This run uses the ASAP7 PDK with modified .lib files. The gates' delay, capacitance and power values were changed, so the results differ from those of the original ASAP7. The other PDK files (.lef, .gds, wire RC) are unchanged.

===== config.mk =====
export PLATFORM = asap7
export DESIGN_NAME = uncache_unit
export DESIGN_NICKNAME = d
export VERILOG_FILES = /design/src/rtl/uncache_unit.sv
export SDC_FILE = /design/constraint.sdc
export NUM_CORES = 1
export LEC_CHECK = 0
export ABC_AREA = 1
export ABC_CLOCK_PERIOD_IN_PS = 350
export BC_NLDM_LIB_FILES = /design/modified/asap7sc7p5t_AO_RVT_FF_nldm_211120.lib /design/modified/asap7sc7p5t_INVBUF_RVT_FF_nldm_220122.lib /design/modified/asap7sc7p5t_OA_RVT_FF_nldm_211120.lib /design/modified/asap7sc7p5t_SIMPLE_RVT_FF_nldm_211120.lib /design/modified/asap7sc7p5t_SEQ_RVT_FF_nldm_220123.lib
export BUFFER_PORTS_ARGS = -buffer_cell BUFx2_ASAP7_75t_R
export CAP_MARGIN = 15
export CORE_MARGIN = 1
export CORE_UTILIZATION = 25
export CORNER = BC
export DETAILED_ROUTE_END_ITERATION = 7
export PLACE_DENSITY = 0.54
export SYNTH_ARGS = -nofsm -noshare
export SYNTH_HDL_FRONTEND = slang
export SYNTH_SLANG_ARGS = --single-unit

===== constraint.sdc =====
# times in ps, capacitances in fF
create_clock -name clk -period 350 [get_ports clk]
set_input_delay 52.5 -clock clk [delete_from_list [all_inputs] [get_ports clk]]
set_output_delay 52.5 -clock clk [all_outputs]
set_load 5 [all_outputs]

===== src/rtl/uncache_unit.sv =====
// Uncached load/store unit: turns one MEM2-stage request into a single bus
// read (AR/R) or write (AW/W/B) transaction and stalls the pipeline until it completes.
module uncache_unit (
  input  logic        clk,
  input  logic        rst,
  input  logic        req_valid,
  input  logic        req_wr,
  input  logic [1:0]  req_size,
  input  logic [31:0] req_paddr,
  input  logic [3:0]  req_wstrb,
  input  logic [31:0] req_wdata,
  output logic        stall,
  output logic        data_ok,
  output logic [31:0] rdata,
  output logic [31:0] araddr,
  output logic [2:0]  arsize,
  output logic        arvalid,
  input  logic        arready,
  input  logic [31:0] rdata_bus,
  input  logic        rvalid,
  output logic        rready,
  output logic [31:0] awaddr,
  output logic [2:0]  awsize,
  output logic        awvalid,
  input  logic        awready,
  output logic [31:0] wdata_bus,
  output logic [3:0]  wstrb_bus,
  output logic        wvalid,
  input  logic        wready,
  input  logic        bvalid,
  output logic        bready,
  output logic [2:0]  state_dbg
);

  // Handshake: a beat transfers on a rising edge where valid && ready are both 1.
  // Every valid/ready output is a flop, so none depends combinationally on a bus
  // input; a raised valid holds with a stable payload until its own beat transfers.

  typedef enum logic [2:0] {
    IDLE  = 3'd0,
    RADDR = 3'd1,
    RDATA = 3'd2,
    WREQ  = 3'd3,
    WRESP = 3'd4,
    DONE  = 3'd5
  } state_t;

  state_t      state_q, state_d;
  logic [31:0] addr_q;
  logic [31:0] wdata_q;
  logic [1:0]  size_q;
  logic [3:0]  wstrb_q;
  logic        wr_q;
  logic        arvalid_d, rready_d, awvalid_d, wvalid_d, bready_d;
  logic        accept;
  logic        capture;
  logic [1:0]  size_eff;

  assign accept  = (state_q == IDLE) && req_valid;
  assign capture = (state_q == RDATA) && rvalid && !wr_q;

  always_comb begin
    state_d   = state_q;
    arvalid_d = 1'b0;
    rready_d  = 1'b0;
    awvalid_d = 1'b0;
    wvalid_d  = 1'b0;
    bready_d  = 1'b0;
    case (state_q)
      IDLE:    if (req_valid) state_d = req_wr ? WREQ : RADDR;
      RADDR:   if (arready) state_d = RDATA;
      RDATA:   if (rvalid) state_d = DONE;
      // AW and W complete independently; leave once neither is still pending.
      WREQ:    if ((!awvalid || awready) && (!wvalid || wready)) state_d = WRESP;
      WRESP:   if (bvalid) state_d = DONE;
      DONE:    state_d = IDLE;
      default: state_d = IDLE;
    endcase
    arvalid_d = (state_d == RADDR);
    rready_d  = (state_d == RDATA);
    bready_d  = (state_d == WRESP);
    awvalid_d = (accept && req_wr) || ((state_q == WREQ) && awvalid && !awready);
    wvalid_d  = (accept && req_wr) || ((state_q == WREQ) && wvalid && !wready);
  end

  always_ff @(posedge clk or negedge rst) begin
    if (!rst) begin
      state_q <= IDLE;
      arvalid <= 1'b0;
      rready  <= 1'b0;
      awvalid <= 1'b0;
      wvalid  <= 1'b0;
      bready  <= 1'b0;
      addr_q  <= '0;
      size_q  <= '0;
      wstrb_q <= '0;
      wdata_q <= '0;
      wr_q    <= 1'b0;
      rdata   <= '0;
    end else begin
      state_q <= state_d;
      arvalid <= arvalid_d;
      rready  <= rready_d;
      awvalid <= awvalid_d;
      wvalid  <= wvalid_d;
      bready  <= bready_d;
      if (accept) begin
        addr_q  <= req_paddr;
        size_q  <= req_size;
        wstrb_q <= req_wstrb;
        wdata_q <= req_wdata;
        wr_q    <= req_wr;
      end
      if (capture) rdata <= rdata_bus;
    end
  end

  // Size code 3 has no wider meaning on this bus and is sent as a word.
  assign size_eff  = (size_q == 2'd3) ? 2'd2 : size_q;
  assign araddr    = addr_q;
  assign awaddr    = addr_q;
  assign arsize    = {1'b0, size_eff};
  assign awsize    = {1'b0, size_eff};
  assign wdata_bus = wdata_q;
  assign wstrb_bus = wstrb_q;

  assign data_ok   = (state_q == DONE);
  assign stall     = accept || (state_q == RADDR) || (state_q == RDATA) ||
                     (state_q == WREQ) || (state_q == WRESP);
  assign state_dbg = state_q;

endmodule


===== asap7_excerpts/config.mk =====
# Excerpt of asap7/config.mk
# A value set with ?= is a default, which the design's own settings replace.
export DONT_USE_CELLS          = *x1p*_ASAP7* *xp*_ASAP7*
export DONT_USE_CELLS          += SDF* ICG*
export IO_PLACER_H             ?= M4
export IO_PLACER_V             ?= M5
export MIN_ROUTING_LAYER       ?= M2
export MIN_CLK_ROUTING_LAYER   ?= M4
export MAX_ROUTING_LAYER       ?= M7

===== asap7_excerpts/tech.lef =====
# Excerpt of asap7/lef/asap7_tech_1x_201209.lef
LAYER M1
  TYPE ROUTING ;
  DIRECTION VERTICAL ;
  PITCH 0.036 ;
  WIDTH 0.018 ;
END M1
LAYER M2
  TYPE ROUTING ;
  DIRECTION HORIZONTAL ;
  WIDTH 0.018 ;
  PITCH 0.045 0.036 ;
END M2
LAYER M3
  TYPE ROUTING ;
  DIRECTION VERTICAL ;
  PITCH 0.036 ;
  WIDTH 0.018 ;
END M3
LAYER M4
  TYPE ROUTING ;
  DIRECTION HORIZONTAL ;
  PITCH 0.048 ;
  WIDTH 0.024 ;
END M4
LAYER M5
  TYPE ROUTING ;
  DIRECTION VERTICAL ;
  PITCH 0.048 ;
  WIDTH 0.024 ;
END M5
LAYER M6
  TYPE ROUTING ;
  DIRECTION HORIZONTAL ;
  PITCH 0.064 ;
  WIDTH 0.032 ;
END M6
LAYER M7
  TYPE ROUTING ;
  DIRECTION VERTICAL ;
  PITCH 0.064 ;
  WIDTH 0.032 ;
  TYPE ROUTING ;
  DIRECTION VERTICAL ;
END M7
# Excerpt of asap7/lef/asap7sc7p5t_28_R_1x_220121a.lef
SITE asap7sc7p5t
  CLASS CORE ;
  SIZE 0.054 BY 0.270 ;
END asap7sc7p5t

===== asap7_excerpts/setRC.tcl =====
# Excerpt of asap7/setRC.tcl
# Resistance in kohm and capacitance in fF, per um of wire. Final timing uses extracted values instead.
set_layer_rc -layer M2 -resistance 4.62311E-02 -capacitance 1.84542E-01
set_layer_rc -layer M3 -resistance 3.63251E-02 -capacitance 1.53955E-01
set_layer_rc -layer M4 -resistance 2.03083E-02 -capacitance 1.89434E-01
set_layer_rc -layer M5 -resistance 1.93005E-02 -capacitance 1.71593E-01
set_layer_rc -layer M6 -resistance 1.18619E-02 -capacitance 1.76146E-01
set_layer_rc -layer M7 -resistance 1.25311E-02 -capacitance 1.47030E-01
set_wire_rc -signal -resistance 3.23151E-02 -capacitance 1.73323E-01
set_wire_rc -clock -resistance 5.13971E-02 -capacitance 1.44549E-01

===== asap7_excerpts/modified/cells.lib =====
/* Modified .lib (not the original ASAP7 values) */
/* An excerpt, not the whole library; the values are the modified ones that the flow read. It holds,
   for a selection of cell families, the type with the most total area after synthesis of the first
   run. It also covers part of the worst setup path after layout of the first run. Delay tables are
   given for some arcs of that path, cut to the rows and columns near its slews and loads. The other
   tables are samples, cut to their first index points. All files have the units and conditions of
   the first. Other cells, attributes and tables are omitted. */
/* /design/modified/asap7sc7p5t_AO_RVT_FF_nldm_211120.lib (modified) */
library (asap7sc7p5t_AO_RVT_FF_nldm_211120) {
  delay_model : table_lookup;
  capacitive_load_unit (1,ff);
  leakage_power_unit : "1pW";
  time_unit : "1ps";
  voltage_unit : "1V";
  nom_voltage : 0.77;
  lu_table_template (delay_template_7x7_x1) {
    variable_1 : input_net_transition;
    variable_2 : total_output_net_capacitance;
  }
  cell (AO21x1_ASAP7_75t_R) {
    area : 0.08748;
    leakage_power () {
      value : 53.3098;
    }
    pin (Y) {
      direction : output;
      function : "(A1 * A2) + (B)";
      timing () {
        related_pin : "A1";
        timing_sense : positive_unate;
        timing_type : combinational;
        cell_fall (delay_template_7x7_x1) {
          index_1 ("40, 80");
          index_2 ("0.72, 1.44, 2.88");
          values ( \
            "23.976, 26.3386, 30.4377", \
            "30.3085, 32.824, 36.8582" \
          );
        }
      }
    }
    pin (A1) {
      direction : input;
      capacitance : 0.78741;
      rise_capacitance : 0.78741;
      fall_capacitance : 0.776728;
    }
    pin (A2) {
      direction : input;
      capacitance : 0.8054;
      rise_capacitance : 0.8054;
      fall_capacitance : 0.805181;
    }
    pin (B) {
      direction : input;
      capacitance : 0.805768;
      rise_capacitance : 0.796059;
      fall_capacitance : 0.805768;
    }
  }
}
/* /design/modified/asap7sc7p5t_INVBUF_RVT_FF_nldm_220122.lib (modified) */
library (asap7sc7p5t_INVBUF_RVT_FF_nldm_211120) {
  lu_table_template (delay_template_7x7_x1) {
    variable_1 : input_net_transition;
    variable_2 : total_output_net_capacitance;
  }
  power_lut_template (power_template_7x7_x1) {
    variable_1 : input_transition_time;
    variable_2 : total_output_net_capacitance;
  }
  cell (BUFx2_ASAP7_75t_R) {
    area : 0.0729;
    leakage_power () {
      value : 53.0569;
    }
    pin (Y) {
      direction : output;
      function : "A";
      timing () {
        related_pin : "A";
        timing_sense : positive_unate;
        timing_type : combinational;
        cell_rise (delay_template_7x7_x1) {
          index_1 ("5, 10, 20, 40");
          index_2 ("1.44, 2.88, 5.76");
          values ( \
            "10.908, 12.8739, 16.3599", \
            "12.2188, 14.1796, 17.6677", \
            "14.5415, 16.4902, 19.9694", \
            "17.695, 19.7064, 23.1971" \
          );
        }
      }
    }
    pin (A) {
      direction : input;
      capacitance : 0.663598;
      rise_capacitance : 0.663598;
      fall_capacitance : 0.663212;
    }
  }
  cell (INVx1_ASAP7_75t_R) {
    area : 0.04374;
    leakage_power () {
      value : 31.9639;
    }
    pin (Y) {
      direction : output;
      function : "!A";
      timing () {
        related_pin : "A";
        timing_sense : negative_unate;
        timing_type : combinational;
        cell_rise (delay_template_7x7_x1) {
          index_1 ("5, 10");
          index_2 ("0.72, 1.44, 2.88");
          values ( \
            "5.40546, 7.46082, 11.4855", \
            "6.94372, 9.21103, 13.2176" \
          );
        }
      }
      internal_power () {
        related_pin : "A";
        rise_power (power_template_7x7_x1) {
          index_1 ("5, 10, 20");
          index_2 ("0.72, 1.44");
          values ( \
            "0.148308, 0.152744", \
            "0.142795, 0.145465", \
            "0.144721, 0.145764" \
          );
        }
      }
    }
    pin (A) {
      direction : input;
      capacitance : 0.779436;
      rise_capacitance : 0.779393;
      fall_capacitance : 0.779436;
    }
  }
}
/* /design/modified/asap7sc7p5t_OA_RVT_FF_nldm_211120.lib (modified) */
library (asap7sc7p5t_OA_RVT_FF_nldm_211120) {
  lu_table_template (delay_template_7x7_x1) {
    variable_1 : input_net_transition;
    variable_2 : total_output_net_capacitance;
  }
  cell (OAI21x1_ASAP7_75t_R) {
    area : 0.11664;
    leakage_power () {
      value : 79.6699;
    }
    pin (Y) {
      direction : output;
      function : "(!A1 * !A2) + (!B)";
      timing () {
        related_pin : "A1";
        timing_sense : negative_unate;
        timing_type : combinational;
        cell_rise (delay_template_7x7_x1) {
          index_1 ("5, 10, 20");
          index_2 ("0.72, 1.44");
          values ( \
            "6.55673, 8.20443", \
            "7.85139, 9.47324", \
            "10.012, 12.0181" \
          );
        }
      }
    }
    pin (A1) {
      direction : input;
      capacitance : 1.47466;
      rise_capacitance : 1.47466;
      fall_capacitance : 1.45765;
    }
    pin (A2) {
      direction : input;
      capacitance : 1.28391;
      rise_capacitance : 1.28236;
      fall_capacitance : 1.28391;
    }
    pin (B) {
      direction : input;
      capacitance : 1.64088;
      rise_capacitance : 1.64014;
      fall_capacitance : 1.64088;
    }
  }
}
/* /design/modified/asap7sc7p5t_SIMPLE_RVT_FF_nldm_211120.lib (modified) */
library (asap7sc7p5t_SIMPLE_RVT_FF_nldm_250407) {
  lu_table_template (delay_template_7x7) {
    variable_1 : input_net_transition;
    variable_2 : total_output_net_capacitance;
  }
  power_lut_template (power_template_7x7) {
    variable_1 : input_transition_time;
    variable_2 : total_output_net_capacitance;
  }
  cell (AND2x2_ASAP7_75t_R) {
    area : 0.08748;
    pin (Y) {
      direction : output;
      function : "(A * B)";
      timing () {
        related_pin : "A";
        timing_sense : positive_unate;
        timing_type : combinational;
        cell_fall (delay_template_7x7) {
          index_1 ("20, 40, 80");
          index_2 ("11.52, 23.04, 46.08");
          values ( \
            "25.6764, 36.2241, 57.148", \
            "29.9634, 40.5325, 61.4319", \
            "36.1358, 46.7569, 67.6397" \
          );
        }
      }
    }
    pin (A) {
      direction : input;
      capacitance : 0.72953;
      rise_capacitance : 0.72953;
      fall_capacitance : 0.714964;
    }
    pin (B) {
      direction : input;
      capacitance : 0.744344;
      rise_capacitance : 0.743219;
      fall_capacitance : 0.744344;
    }
  }
  cell (AND3x1_ASAP7_75t_R) {
    area : 0.08748;
    cell_leakage_power : 68.3512;
    leakage_power () {
      value : 68.3512;
    }
    pin (Y) {
      direction : output;
      function : "(A * B * C)";
      internal_power () {
        related_pin : "C";
        rise_power (power_template_7x7) {
          index_1 ("5, 10, 20");
          index_2 ("0.72, 1.44, 2.88");
          values ( \
            "0.23176, 0.238054, 0.245649", \
            "0.224926, 0.231152, 0.238771", \
            "0.218586, 0.222659, 0.229445" \
          );
        }
      }
    }
    pin (A) {
      direction : input;
      capacitance : 0.842785;
      rise_capacitance : 0.841624;
      fall_capacitance : 0.842785;
    }
    pin (B) {
      direction : input;
      capacitance : 0.790057;
      rise_capacitance : 0.790057;
      fall_capacitance : 0.775646;
    }
    pin (C) {
      direction : input;
      capacitance : 0.832588;
      rise_capacitance : 0.832588;
      fall_capacitance : 0.817187;
    }
  }
  cell (NAND2x1_ASAP7_75t_R) {
    area : 0.08748;
    cell_leakage_power : 38.7021;
    leakage_power () {
      value : 38.7021;
    }
    pin (Y) {
      direction : output;
      function : "(!A) + (!B)";
      timing () {
        related_pin : "B";
        timing_sense : negative_unate;
        timing_type : combinational;
        cell_rise (delay_template_7x7) {
          index_1 ("5, 10, 20, 40");
          index_2 ("0.72, 1.44");
          values ( \
            "5.91813, 7.89649", \
            "7.41368, 9.42057", \
            "9.54389, 12.198", \
            "12.6632, 16.1405" \
          );
        }
      }
    }
    pin (A) {
      direction : input;
      capacitance : 1.18688;
      rise_capacitance : 1.18688;
      fall_capacitance : 1.14984;
    }
    pin (B) {
      direction : input;
      capacitance : 1.1886;
      rise_capacitance : 1.18683;
      fall_capacitance : 1.1886;
    }
  }
  cell (NOR2x1_ASAP7_75t_R) {
    area : 0.08748;
    cell_leakage_power : 44.4967;
    leakage_power () {
      value : 44.4967;
    }
    pin (Y) {
      direction : output;
      function : "(!A * !B)";
      timing () {
        related_pin : "A";
        timing_sense : negative_unate;
        timing_type : combinational;
        cell_rise (delay_template_7x7) {
          index_1 ("5, 10");
          index_2 ("0.72, 1.44, 2.88");
          values ( \
            "7.2763, 9.30214, 13.2644", \
            "8.58328, 10.6738, 14.6559" \
          );
        }
      }
    }
    pin (A) {
      direction : input;
      capacitance : 1.44896;
      rise_capacitance : 1.40016;
      fall_capacitance : 1.44896;
    }
    pin (B) {
      direction : input;
      capacitance : 1.46857;
      rise_capacitance : 1.46857;
      fall_capacitance : 1.46597;
    }
  }
  cell (OR5x1_ASAP7_75t_R) {
    area : 0.11664;
    cell_leakage_power : 55.0566;
    leakage_power () {
      value : 55.0566;
    }
    pin (Y) {
      direction : output;
      function : "(A) + (B) + (C) + (D) + (E)";
      timing () {
        related_pin : "A";
        timing_sense : positive_unate;
        timing_type : combinational;
        cell_rise (delay_template_7x7) {
          index_1 ("5, 10");
          index_2 ("0.72, 1.44, 2.88");
          values ( \
            "11.2037, 13.2055, 16.838", \
            "12.6234, 14.6249, 18.2662" \
          );
        }
      }
    }
    pin (A) {
      direction : input;
      capacitance : 0.839663;
      rise_capacitance : 0.839663;
      fall_capacitance : 0.836845;
    }
    pin (B) {
      direction : input;
      capacitance : 0.773267;
      rise_capacitance : 0.756404;
      fall_capacitance : 0.773267;
    }
    pin (C) {
      direction : input;
      capacitance : 0.770302;
      rise_capacitance : 0.75262;
      fall_capacitance : 0.770302;
    }
    pin (D) {
      direction : input;
      capacitance : 0.770902;
      rise_capacitance : 0.751847;
      fall_capacitance : 0.770902;
    }
    pin (E) {
      direction : input;
      capacitance : 0.831241;
      rise_capacitance : 0.810972;
      fall_capacitance : 0.831241;
    }
  }
  cell (TIEHIx1_ASAP7_75t_R) {
    area : 0.04374;
    cell_leakage_power : 0.778361;
    leakage_power () {
      value : 0.778361;
    }
    pin (H) {
      direction : output;
      function : "1";
    }
  }
}
/* /design/modified/asap7sc7p5t_SEQ_RVT_FF_nldm_220123.lib (modified) */
library (asap7sc7p5t_SEQ_RVT_FF_nldm_220123) {
  lu_table_template (delay_template_7x7) {
    variable_1 : input_net_transition;
    variable_2 : total_output_net_capacitance;
  }
  power_lut_template (passive_power_template_7x1) {
    variable_1 : input_transition_time;
  }
  cell (DFFASRHQNx1_ASAP7_75t_R) {
    area : 0.37908;
    leakage_power () {
      value : 194.484;
    }
    pin (QN) {
      direction : output;
      function : "IQN";
      timing () {
        related_pin : "CLK";
        timing_sense : non_unate;
        timing_type : rising_edge;
        cell_fall (delay_template_7x7) {
          index_1 ("20, 40");
          index_2 ("2.88, 5.76, 11.52");
          values ( \
            "35.7694, 42.511, 53.3837", \
            "38.6657, 45.4128, 56.2922" \
          );
        }
      }
    }
    pin (CLK) {
      direction : input;
      capacitance : 0.754728;
      rise_capacitance : 0.754728;
      fall_capacitance : 0.754437;
      internal_power () {
        when : "(!D * !RESETN * !SETN * !QN)";
        rise_power (passive_power_template_7x1) {
          index_1 ("5, 10");
          values ( \
            "0.28767, 0.283508" \
          );
        }
      }
    }
    pin (D) {
      direction : input;
      capacitance : 0.935144;
      rise_capacitance : 0.935144;
      fall_capacitance : 0.930767;
    }
    pin (RESETN) {
      direction : input;
      capacitance : 1.20436;
      rise_capacitance : 1.20436;
      fall_capacitance : 1.20045;
    }
    pin (SETN) {
      direction : input;
      capacitance : 1.74669;
      rise_capacitance : 1.74316;
      fall_capacitance : 1.74669;
    }
    ff (IQN,IQNN) {
      clear : "!SETN";
      clocked_on : "CLK";
      next_state : "!D";
      preset : "!RESETN";
    }
  }
}

The following results are with the modified .lib, not the original.
# [Yosys cells after proc, flatten, opt, wreduce, memory -nomap -nowiden]
# Index checks and enable logic that the tools add are counted.
[totals] output_inout_bits=148 regBits=111 word_cells=52 in_bits=111
[classes] n_eq_ne=9 n_reduce_logical=23 n_mux=8
[op_table] operator="2-to-1 mux 3 bit" count=5
[op_table] operator="case mux 3 bit (5 select lines)" count=1
[op_table] operator="equality test 3 x 2 -> 1 bit, second input constant" count=3
[op_table] operator="equality test 3 bit, second input constant" count=3
[op_table] operator="logical AND 1 bit" count=9
[op_table] operator="logical OR 1 bit" count=8
[op_table] operator="equality test 3 x 1 -> 1 bit, second input constant" count=2
[op_table] operator="logical NOT 1 bit" count=5
[op_table] operator="2-to-1 mux 2 bit" count=2
[op_table] operator="logical NOT 3 bit" count=1
[op_table] operator="equality test 2 bit, second input constant" count=1

# [Depth between registers and ports, before layout]
# Gate-level depths: netlist of the first run.
[depth] word_depth=6 mapped_depth=7

# [Worst setup path after synthesis of the first run]
# Ideal clock, no wire load.
[synth_timing] kind="reg-to-output" start="register state_q[1] (netlist: state_dbg[1])" end="output stall" required_time_ps=297.5 path_stages_with_launch=6 n_path_buf=2 t_arrival_ps=139.4 slack_ps=158.1 path_cell_list="DFFASRHQNx1 -> AND2x2 -> BUFx3 -> BUFx2 -> AO21x1 -> NAND2x1"
[synth_via] elab_chain_cells=6
[synth_lines] element="start, declared" line="48" text="state_t state_q, state_d;"
[synth_lines] element="start signal, assigned" line="101" text="state_q <= state_d;"
[synth_lines] element="logical NOT 3 bit" line="59" text="assign accept = (state_q == IDLE) && req_valid;"
[synth_lines] element="logical AND 1 bit" line="59"
[synth_lines] element="logical OR 1 bit (3 in a row)" line="128" text="assign stall = accept || (state_q == RADDR) || (state_q == RDATA) ||"
[synth_lines] element="logical OR 1 bit (*)" line="129" text="(state_q == WREQ) || (state_q == WRESP);"
[synth_lines] element="end, declared" line="12" text="output logic stall,"
# Every way passes the cells marked *; elsewhere a longest branch is shown, timed or not.

# [Worst setup path in the final report of the first run]
# Same ends and word-level chain as after synthesis.

# [Use of the excerpt's cells after synthesis of the first run]
[synth_cells_by_type] cell="DFFASRHQNx1" count=111 total_area_um2=42.078
[synth_cells_by_type] cell="AND3x1" count=74 total_area_um2=6.474
[synth_cells_by_type] cell="INVx1" count=148 total_area_um2=6.474
[synth_cells_by_type] cell="AO21x1" count=71 total_area_um2=6.211
[synth_cells_by_type] cell="BUFx2" count=58 total_area_um2=4.228
[synth_cells_by_type] cell="OAI21x1" count=34 total_area_um2=3.966
[synth_cells_by_type] cell="NAND2x1" count=29 total_area_um2=2.537
[synth_cells_by_type] cell="AND2x2" count=7 total_area_um2=0.612
[synth_cells_by_type] cell="NOR2x1" count=5 total_area_um2=0.437
[synth_cells_by_type] cell="OR5x1" count=1 total_area_um2=0.117
[synth_cells_by_type] cell="TIEHIx1" count=1 total_area_um2=0.044
[synth_cells_by_type] cell="types not in the excerpt (16)" count=34 total_area_um2=4.403
[synth_cells_by_type] cell="total" count=573 total_area_um2=77.580

# [Worst setup path after layout of the first run, arc by arc]
# With extracted wires. A load is pins plus wire; the timer also models wire resistance, so a delay can differ from the table's value at that load.
[layout_path_start] kind="reg-to-output" launch_clk_at_ps=45.3
[layout_path_arcs] cell="DFFASRHQNx1" arc="CLK->QN" edge_in_out="rise->fall" wire_delay_in_ps=0.0 input_slew_ps=24.8 fanout=7 load_cap_fF=7.92 cell_delay_ps=46.4 t_out_ps=91.8
[layout_path_arcs] cell="AND2x2" arc="A->Y" edge_in_out="fall->fall" wire_delay_in_ps=0.5 input_slew_ps=38.1 fanout=27 load_cap_fF=29.03 cell_delay_ps=42.2 t_out_ps=134.5
[layout_path_arcs] cell="AO21x1" arc="A1->Y" edge_in_out="fall->fall" wire_delay_in_ps=3.9 input_slew_ps=65.8 fanout=1 load_cap_fF=1.23 cell_delay_ps=29.8 t_out_ps=168.2
[layout_path_arcs] cell="NAND2x1" arc="B->Y" edge_in_out="fall->rise" wire_delay_in_ps=0.1 input_slew_ps=11.4 fanout=1 load_cap_fF=0.82 cell_delay_ps=8.0 t_out_ps=176.3
[layout_path_arcs] cell="BUFx2" arc="A->Y" edge_in_out="rise->rise" wire_delay_in_ps=0.1 input_slew_ps=14.3 fanout=1 load_cap_fF=5.25 cell_delay_ps=17.8 t_out_ps=194.2
[layout_path_end] t_arrival_ps=194.7 required_time_ps=297.5 slack_ps=102.8

The following results are with the modified .lib, not the original.
==> metrics.cfg, run 1 <==
[sta]
setup_tns_ps = 0
holdWs_ps = 14.3
slew_violations = 0
period_needed_ps = 247
fmax_mhz = 4050
finalSetupViolations = 0
fin_crit_sh = 0.706
fin_skew_ps = 4.35
rsz0062_at_grt = no
finalHoldViolCount = 0
max_slew_margin = 0.611
layout_setup_ws_ps = 103
worst_pin_slew_ps = 124

[worst_setup_path]
critical_path_buf_inv_count = 1
worst-path-max-fanout = 27
cp_slowest_cell = DFFASRHQNx1
start_kind = flop
crit_arrival_ps = 195
setup.worst_path.end_class = primary output
path_class = reg2out
critical_path.top_delay_family = simple AND/OR/NAND/NOR gates
crit_chain = AND2x2, AO21x1, NAND2x1, BUFx2
slowest_delay_ps = 46
cp_data_required_time_ps = 298

[power_and_ir_drop]
ir_drop_mv = 4.50
share_comb_of_total_power = 0.603
power.internal_mw = 1.14
cellPowerDensity_nw_per_um2 = 25600
cellLeakagePower_nw = 36.4
clockPowerShare = 0.110
seqPwrFrac = 0.288
switching_share = 0.565
switchingPower_mw = 1.48

[yosys]
yosys.cell_types.count = 27
yosysWarnings = 1
netlist_area_um2 = 77.6
yosysSeqAreaShare = 0.542
syn_avg_cell_area_um2 = 0.135
synth_cells = 573
synth_seq_cells = 111

[global_route]
grt_overflow = 0
grt_pass1_wl_mm = 2.91
grt_use_m2 = 0.144
grt_use_m3 = 0.0975
grt_pass1_vias = 5352
grtUsagem4 = 0.0309
grt_max_degree = 73
busiest_layer = M2
grt_use_total = 0.0602

[drt]
num_vias = 5871
ant_nets = 0
dr.pass1.iters = 3
viasPerCell = 5.72
wl_per_cell_um = 1.90
routed_wl_mm = 1.95
drt_iter0_markers = 134
drc = 0

[final_layout]
final_util = 0.337
fill_cells = 1524
multi_input_area_um2 = 22.8
final_nets = 1005
seq_area_um2 = 42.1
diodes = 0
area_delta_synth_final_pct = 31.6
layout-drive-gt1-share = 0.338

[place]
gp_congestion = 0.542
io_buffers = 256
place_ws_ps = 109
hpwl_mm = 1.50

[clock_tree]
cts-root-buf = BUFx4
postCtsHoldBufs = 0
cts.clk_slew.worst_paths_ps = 26
numClockSinks = 111
cts.path.max_buffers = 2
postCtsSetupBuffers = 0
clk_latency_ps = 46
tritoncts = built
cts_resized = 0
htree_num_levels = 3
cts-buffers-inserted = 9

[worst_hold_path]
hold_class = in2async

[floorplanning]
dieHeight_um = 19.6
die_area_um2 = 385
floorplan.initialDensity = 0.256
die_w_um = 19.6
fp-row-count = 64
io_pins = 259
core_area_um2 = 303

[status]
outcome = completed

[job]
max-cap-violations = 0

==> metrics by stage <==
stage	power [mW]	cells	area, um^2
global route	2.71	1027	102
global placement	2.35	1010	100
floorplan	2.02	684	82.4
finish	2.62	1027	102
CTS	2.64	1027	102
detailed placement	2.36	1011	100
==> Yosys cell counts, drive strengths merged <==
library cell  instances  area share
NOR2                  5      0.0056
TIEHI                 1     0.00056
OAI22                 1      0.0019
TIELO                 1     0.00056
AO32                  2      0.0030
AND3                 74       0.083
DFFASRHQN           111        0.54
OAI21                34       0.051
OR5                   1      0.0015
NAND3                 1      0.0021
BUF                  67       0.074
NAND2                37       0.048
AO21                 71       0.080
OR4                   1      0.0013
AND4                  3      0.0039
INV                 154       0.089
AND2                  9       0.012
==> power by group through the flow <==
stage | logic, mW | clock network [mW] | registers [mW]
after detailed placement | 1.59 | 0 | 0.766
after floorplan | 1.27 | 0 | 0.755
final | 1.58 | 0.286 | 0.752
after global routing | 1.65 | 0.303 | 0.762
after CTS | 1.59 | 0.293 | 0.753
after global placement | 1.59 | 0 | 0.765
==> final timing paths <==
check | startpoint | endpoint | slack, ps | cells after the start
min in group clk | rdata_bus[24] | rdata[24] | 16 | 3
setup / recovery | state_dbg[1] | stall | 103 | 4
hold / removal | rst | rdata[7] | 14 | 1
hold reg to reg | wr_q | wr_q | 30 | 1
setup reg to reg | state_dbg[2] | araddr[17] | 121 | 5
max in group asynchronous | rst | state_dbg[2] | 250 | 3
==> area by class of cell <==
type | instances | share of cell area
clock inverters | 7 | 0.00728
inverters | 154 | 0.0677
multi-input cells | 239 | 0.223
clock buffers | 9 | 0.00899
flip-flops and latches | 111 | 0.412
well taps | 128 | 0.0366
tie cells | 113 | 0.0484
repair buffers | 266 | 0.196
==> state kept, by name, indices dropped and copies added, names as in the netlist <==
name / flops
arvalid: 1
awvalid: 1
bready: 1
rready: 1
rdata: 32
wstrb_bus: 4
state_dbg: 3
wr_q: 1
araddr: 32
size_q: 2
wdata_bus: 32
wvalid: 1
==> cells in the final DEF (no fill, tap or decap) <==
cell type | synthesis | final
BUFx2 | 58 | 255
INVx1 | 148 | 150
DFFASRHQNx1 | 111 | 111
TIEHIx1 | 1 | 111
AND3x1 | 74 | 74
AO21x1 | 71 | 71
OAI21x1 | 34 | 34
NAND2x1 | 29 | 29
BUFx4 | 0 | 9
NAND2x2 | 8 | 8
AND2x2 | 7 | 7
BUFx3 | 1 | 6
NOR2x1 | 5 | 5
INVx2 | 3 | 4
BUFx6f | 2 | 4
INVx5 | 1 | 3
AND4x1 | 3 | 3
INVx3 | 1 | 2
AND2x4 | 2 | 2
AO32x1 | 2 | 2
TIELOx1 | 1 | 2
INVx4 | 1 | 1
OAI22x1 | 1 | 1
NAND3x1 | 1 | 1
OR4x1 | 1 | 1
OR5x2 | 0 | 1
CKINVDCx8 | 0 | 1
BUFx16f | 0 | 1
==> cells by family (layout without fill, tap and decap cells) <==
family	after synthesis	count (layout)	synth area share
AO/OA/AOI/OAI	108	108	0.136
buffers and inverters	221	436	0.163
flip-flops	111	111	0.542
other	2	113	0.00113
AND/OR/NAND/NOR	131	131	0.157
==> layer usage <==
metal	routed length (um)	part of all wire	vias to the layer above
M7	0	0	-
M2	792	0.41	3086
M4	253	0.13	144
M6	0	0	0
M5	135	0.069	0
M3	773	0.40	414
M1	-	-	2227
Power figures use the tool's default switching activity.
==> inputs of run 2 (changes only) <==
--- a/config.mk
+++ b/config.mk
@@ -6,7 +6,7 @@
 export NUM_CORES = 1
 export LEC_CHECK = 0
 export ABC_AREA = 1
-export ABC_CLOCK_PERIOD_IN_PS = 350
+export ABC_CLOCK_PERIOD_IN_PS = 214
 export BC_NLDM_LIB_FILES = /design/modified/asap7sc7p5t_AO_RVT_FF_nldm_211120.lib /design/modified/asap7sc7p5t_INVBUF_RVT_FF_nldm_220122.lib /design/modified/asap7sc7p5t_OA_RVT_FF_nldm_211120.lib /design/modified/asap7sc7p5t_SIMPLE_RVT_FF_nldm_211120.lib /design/modified/asap7sc7p5t_SEQ_RVT_FF_nldm_220123.lib
 export BUFFER_PORTS_ARGS = -buffer_cell BUFx2_ASAP7_75t_R
 export CAP_MARGIN = 15
@@ -14,7 +14,7 @@
 export CORE_UTILIZATION = 25
 export CORNER = BC
 export DETAILED_ROUTE_END_ITERATION = 7
-export PLACE_DENSITY = 0.54
+export PLACE_DENSITY = 0.56
 export SYNTH_ARGS = -nofsm -noshare
 export SYNTH_HDL_FRONTEND = slang
 export SYNTH_SLANG_ARGS = --single-unit
==> constraint.sdc (replaced) <==
# times in ps, capacitances in fF
create_clock -name clk -period 214 [get_ports clk]
set_input_delay 32.1 -clock clk [delete_from_list [all_inputs] [get_ports clk]]
set_output_delay 32.1 -clock clk [all_outputs]
set_load 5 [all_outputs]
The following results are with the modified .lib, not the original.
==> metrics.cfg, run 2 (synthesized netlist as in run 1, its figures left out) <==
[status]
outcome = completed

[clock_tree]
cts.clk_slew.worst_paths_ps = 30  ; +4 ps
numClockSinks = 111  ; unchanged
cts_resized = 0  ; unchanged
postCtsSetupBuffers = 0  ; unchanged
htree_num_levels = 3  ; unchanged
cts-root-buf = BUFx4
clk_latency_ps = 47  ; about the same
tritoncts = built
cts-buffers-inserted = 9  ; unchanged
cts.path.max_buffers = 2  ; unchanged

[floorplanning]
dieHeight_um = 19.6  ; unchanged
core_area_um2 = 303  ; unchanged
io_pins = 259  ; unchanged
die_area_um2 = 385  ; unchanged
fp-row-count = 64  ; unchanged
floorplan.initialDensity = 0.256  ; unchanged
die_w_um = 19.6  ; unchanged

[final_layout]
layout_common_cells = 289 x BUFx2, 148 x INVx1, 111 x DFFASRHQNx1, 111 x TIEHIx1, 74 x AND3x1
diodes = 0  ; unchanged
area_delta_synth_final_pct = 35.5
layout_commonest_cell = BUFx2
fill_cells = 1520  ; -0.26%
layout-drive-gt1-share = 0.368  ; +0.0297
final_nets = 1045  ; +4.0%

[place]
io_buffers = 256  ; unchanged
gp_congestion = 0.541  ; about the same
hpwl_mm = 1.49  ; -0.41%

[worst_setup_path]
crit_arrival_ps = 168  ; -27 ps
r2r_setup_slack_ps = 37  ; -84 ps
worst-path-max-fanout = 7  ; -74%
r2r_start = state_dbg[2]
critPathCapture = stall
path_class = reg2out
r2r_cells = 5  ; unchanged
setup.worst_path.end_class = primary output
crit_path_start = state_dbg[1]
start_kind = flop
worstReg2RegEnd = rdata[0]
cp_data_required_time_ps = 182  ; -116 ps

[sta]
rsz0062_at_grt = no
finalHoldViolCount = 0  ; unchanged
finalSetupViolations = 0  ; unchanged
fin_skew_ps = 4.55  ; +0.193 ps
fmax_mhz = 4990
worst_pin_slew_ps = 131  ; +6.41 ps
fin_crit_sh = 0.936
slew_violations = 0  ; unchanged
setup_tns_ps = 0  ; unchanged
max_slew_margin = 0.591  ; -0.0200
period_needed_ps = 200

[worst_hold_path]
hold_class = in2reg

[drt]
dr_wl_m3_um = 775  ; +0.26%
viasPerCell = 5.61  ; -1.9%
drt_iter0_markers = 90  ; -33%
wl_m4_um = 257  ; +1.6%
drt-m2-wl_um = 782  ; -1.3%
routed_wl_mm = 1.96  ; +0.51%
drc = 0  ; unchanged
ant_nets = 0  ; unchanged
wl_per_cell_um = 1.84  ; -3.2%
dr.pass1.iters = 3  ; unchanged
num_vias = 5979  ; +1.8%

[power_and_ir_drop]
cellLeakagePower_nw = 37.5  ; +2.9%
ir_drop_mv = 8.36  ; +86%
cellPowerDensity_nw_per_um2 = 40900  ; +60%
p_total_mw = 4.30  ; +64%

[global_route]
grt_overflow = 0  ; unchanged
grt_use_total = 0.0619  ; +0.00177
grt_max_degree = 44  ; -40%
grt_pass1_vias = 5604  ; +4.7%
grt_pass1_wl_mm = 2.98  ; +2.7%

[job]
max-cap-violations = 0  ; unchanged

==> run 2: changes by cell type in the layout (fill, tap and decap cells not counted) <==
cell,change
CKINVDCx5p33,+2
INVx3,+1
INVx5,-1
BUFx3,+6
BUFx2,+34
INVx1,-2
BUFx16f,-1
CKINVDCx8,-1
BUFx6f,+1
==> run 2: power by group <==
group | leakage (nW) | switching, mW | internal (mW) | total, mW
clock network | 0.810 | 0.361 | 0.102 | 0.464
logic | 23.9 | 1.91 | 0.691 | 2.60
registers | 12.8 | 0.143 | 1.09 | 1.23
==> run 2: stage by stage <==
step | setup slack (ps) | cell area (um^2) | utilization | hold WS [ps] | cells
6_report | 13.8 | 105 | 0.347 | 5.20 | 1066
5_1_grt | 3.71 | 105 | 0.347 | 1.62 | 1066
2_1_floorplan | 42.5 | 82.4 | - | 20.3 | 684
3_5_place_dp | 43.3 | 101 | 0.332 | 29.7 | 1017
3_3_place_gp | 43.2 | 101 | 0.332 | 30.3 | 1017
4_1_cts | 10.5 | 105 | 0.347 | 3.34 | 1066
==> run 2: layout make-up <==
class,instances,area (um^2),area share
sequential,111,42.1,0.400
timing repair buffer,306,22.8,0.217
multi-input combinational,239,22.8,0.217
inverter,154,6.91,0.0657
tie,113,4.94,0.0470
tap,128,3.73,0.0355
clock inverter,6,0.948,0.00901
clock buffer,9,0.919,0.00874
==> run 2: per-layer routing <==
layer | GRT usage | share of wire
M6 | 0 | 0
M4 | 0.0357 | 0.13
M2 | 0.144 | 0.40
M7 | 0 | 0
M5 | 0.0306 | 0.075
M3 | 0.0994 | 0.39
==> run 2: repair_timing <==
action	CTS	global route
endpoints found under the hold margin	36	0
setup endpoints to repair	0	0
hold buffers	34	0
==> run 2: how the worst min path moves through the flow <==
stage	from	depth (start not counted)	slack, ps	endpoint
6_report	rdata_bus[16]	4	5	rdata[16]
2_1_floorplan	rst	0	20	araddr[0]
5_1_grt	req_paddr[25]	3	2	araddr[25]
3_3_place_gp	wr_q	1	30	wr_q
4_1_cts	req_wstrb[3]	3	3	wstrb_bus[3]
3_5_place_dp	wr_q	1	30	wr_q
==> run 2: critical path: stages (launching register included) <==
cell and delay, ps:
DFFASRHQNx1 47, AND2x2 26, AO21x1 21, NAND2x1 9, BUFx2 18
==> inputs of run 3 (changes only) <==
--- a/config.mk
+++ b/config.mk
@@ -13,6 +13,7 @@
 export CORE_MARGIN = 1
 export CORE_UTILIZATION = 25
 export CORNER = BC
+export CTS_BUF_LIST = BUFx2_ASAP7_75t_R
 export DETAILED_ROUTE_END_ITERATION = 7
 export PLACE_DENSITY = 0.56
 export SYNTH_ARGS = -nofsm -noshare
The following results are with the modified .lib, not the original.
==> metrics.cfg, run 3 (synthesized netlist as in run 1, its figures left out) <==
[drt]
dr.pass1.iters = 4  ; +1
wl_per_cell_um = 1.75  ; -4.9%
ant_nets = 0  ; unchanged
viasPerCell = 5.57  ; -0.63%
drc = 0  ; unchanged
drt_iter0_markers = 97  ; +7.8%
num_vias = 6543  ; +9.4%
routed_wl_mm = 2.06  ; +4.8%

[sta]
worst_pin_slew_ps = 116  ; -14.7 ps
rsz0062_at_grt = no
period_needed_ps = 202  ; +1.62 ps
fin_crit_sh = 0.943  ; +0.00758
setup_tns_ps = 0  ; unchanged
slew_violations = 0  ; unchanged
max_slew_margin = 0.637  ; +0.0459
finalHoldViolCount = 0  ; unchanged
fin_skew_ps = 6.30  ; +1.75 ps
fmax_mhz = 4950  ; -0.80%
holdWs_ps = 5.46  ; +0.259 ps
finalSetupViolations = 0  ; unchanged

[worst_setup_path]
path_class = reg2out
cp_data_required_time_ps = 182  ; about the same
r2r_cells = 5  ; unchanged
worst-path-max-fanout = 6  ; -1
setup.worst_path.end_class = primary output
start_kind = flop
crit_arrival_ps = 170  ; +2 ps

[place]
hpwl_mm = 1.49  ; unchanged
io_buffers = 256  ; unchanged
gp_congestion = 0.541  ; unchanged

[power_and_ir_drop]
switchingPower_mw = 2.44  ; +0.86%
cellLeakagePower_nw = 40.2  ; +7.3%
power.internal_mw = 1.88  ; -0.12%
switching_share = 0.565  ; +0.00241
seqPwrFrac = 0.284  ; -0.002
cellPowerDensity_nw_per_um2 = 38300  ; -6.4%
share_comb_of_total_power = 0.616  ; +0.010
ir_drop_mv = 6.66  ; -20%
clockPowerShare = 0.100  ; -0.008

[clock_tree]
numClockSinks = 111  ; unchanged
tritoncts = built
cts_resized = 0  ; unchanged
htree_num_levels = 3  ; unchanged
clk_latency_ps = 51  ; +4 ps
cts-buffers-inserted = 9  ; unchanged
cts.clk_slew.worst_paths_ps = 46  ; +16 ps
cts.path.max_buffers = 2  ; unchanged
cts-root-buf = BUFx2

[global_route]
busiest_layer = M2
grt_use_m2 = 0.149  ; +0.00480
grt_pass1_wl_mm = 3.17  ; +6.4%
grt_use_total = 0.0650  ; +0.00309
grt_max_degree = 44  ; unchanged
grt_overflow = 0  ; unchanged
grtUsagem4 = 0.0334  ; -0.00233
grt_pass1_vias = 6242  ; +11%
grt_use_m3 = 0.113  ; +0.0141

[final_layout]
multi_input_area_um2 = 22.8  ; unchanged
layout_commonest_cell = BUFx2
diodes = 0  ; unchanged
seq_area_um2 = 42.1  ; unchanged
layout-drive-gt1-share = 0.433  ; +0.0653
layout_common_cells = 405 x BUFx2, 148 x INVx1, 111 x DFFASRHQNx1, 111 x TIEHIx1, 74 x AND3x1
area_delta_synth_final_pct = 45.4
final_nets = 1153  ; +10%
fill_cells = 1522  ; +0.13%

[floorplanning]
fp-row-count = 64  ; unchanged
floorplan.initialDensity = 0.256  ; unchanged
core_area_um2 = 303  ; unchanged
die_area_um2 = 385  ; unchanged
dieHeight_um = 19.6  ; unchanged
die_w_um = 19.6  ; unchanged
io_pins = 259  ; unchanged

[worst_hold_path]
whs_path_depth = 4  ; unchanged
hold_class = in2reg

[status]
outcome = completed

[job]
max-cap-violations = 0  ; unchanged

-- run 3: cell types whose count changed in the layout (fill, tap and decap cells not counted), sizes merged --
cell | previous run | this run
BUF | 315 | 423
-- run 3: layout make-up --
class / instances / area share
Clock inverter: 6 / 0.00840
Multi-Input combinational cell: 239 / 0.202
Inverter: 154 / 0.0613
Tie cell: 113 / 0.0438
Tap cell: 128 / 0.0331
Clock buffer: 9 / 0.00582
Sequential cell: 111 / 0.373
Timing Repair Buffer: 414 / 0.273
-- run 3: worst max-delay path: stages (launching register included) --
cell         delay (ps)
DFFASRHQNx1          46
AND2x2               24
AO21x1               21
NAND2x1               9
BUFx2                18
-- run 3: repair_timing --
item                                   in CTS  in global routing
setup buffers                               0                  1
hold buffers                              138                  3
setup endpoints to repair                   0                  1
endpoints found under the hold margin     108                  2
-- run 3: per-stage QoR --
step | total power, mW | utilization | setup WS [ps] | std cells | cell area (um^2)
4_1_cts | 4.35 | 0.371 | 2.40 | 1170 | 112
3_5_place_dp | 3.87 | 0.332 | 43.3 | 1017 | 101
2_1_floorplan | 3.31 | - | 42.5 | 684 | 82.4
5_1_grt | 4.50 | 0.372 | 0.289 | 1174 | 113
3_3_place_gp | 3.86 | 0.332 | 43.2 | 1017 | 101
6_report | 4.32 | 0.372 | 12.2 | 1174 | 113
-- run 3: routing by layer --
layer | wire length (um) | vias to the layer above
M2 | 794 | 3453
M3 | 878 | 428
M6 | 0 | 0
M5 | 129 | 0
M7 | 0 | -
M4 | 256 | 140
M1 | - | 2522
-- run 3: power by group through the flow --
stage	Sequential, mW	Clock (mW)	Combinational [mW]
3_5_place_dp	1.25	0	2.62
2_1_floorplan	1.23	0	2.07
5_1_grt	1.25	0.466	2.78
3_3_place_gp	1.25	0	2.61
6_report	1.23	0.432	2.66
4_1_cts	1.23	0.446	2.67
-- run 3: worst paths after layout --
path | slack [ps] | start | end
worst max-delay path | 12 | state_dbg[0] | stall
worst min-delay path | 5 | arready | rready
worst max register to register | 31 | state_dbg[2] | rdata[0]
worst min register to register | 31 | wr_q | wr_q
max in group asynchronous | 158 | rst | rdata[25]
min in group asynchronous | 11 | rst | wdata_bus[3]
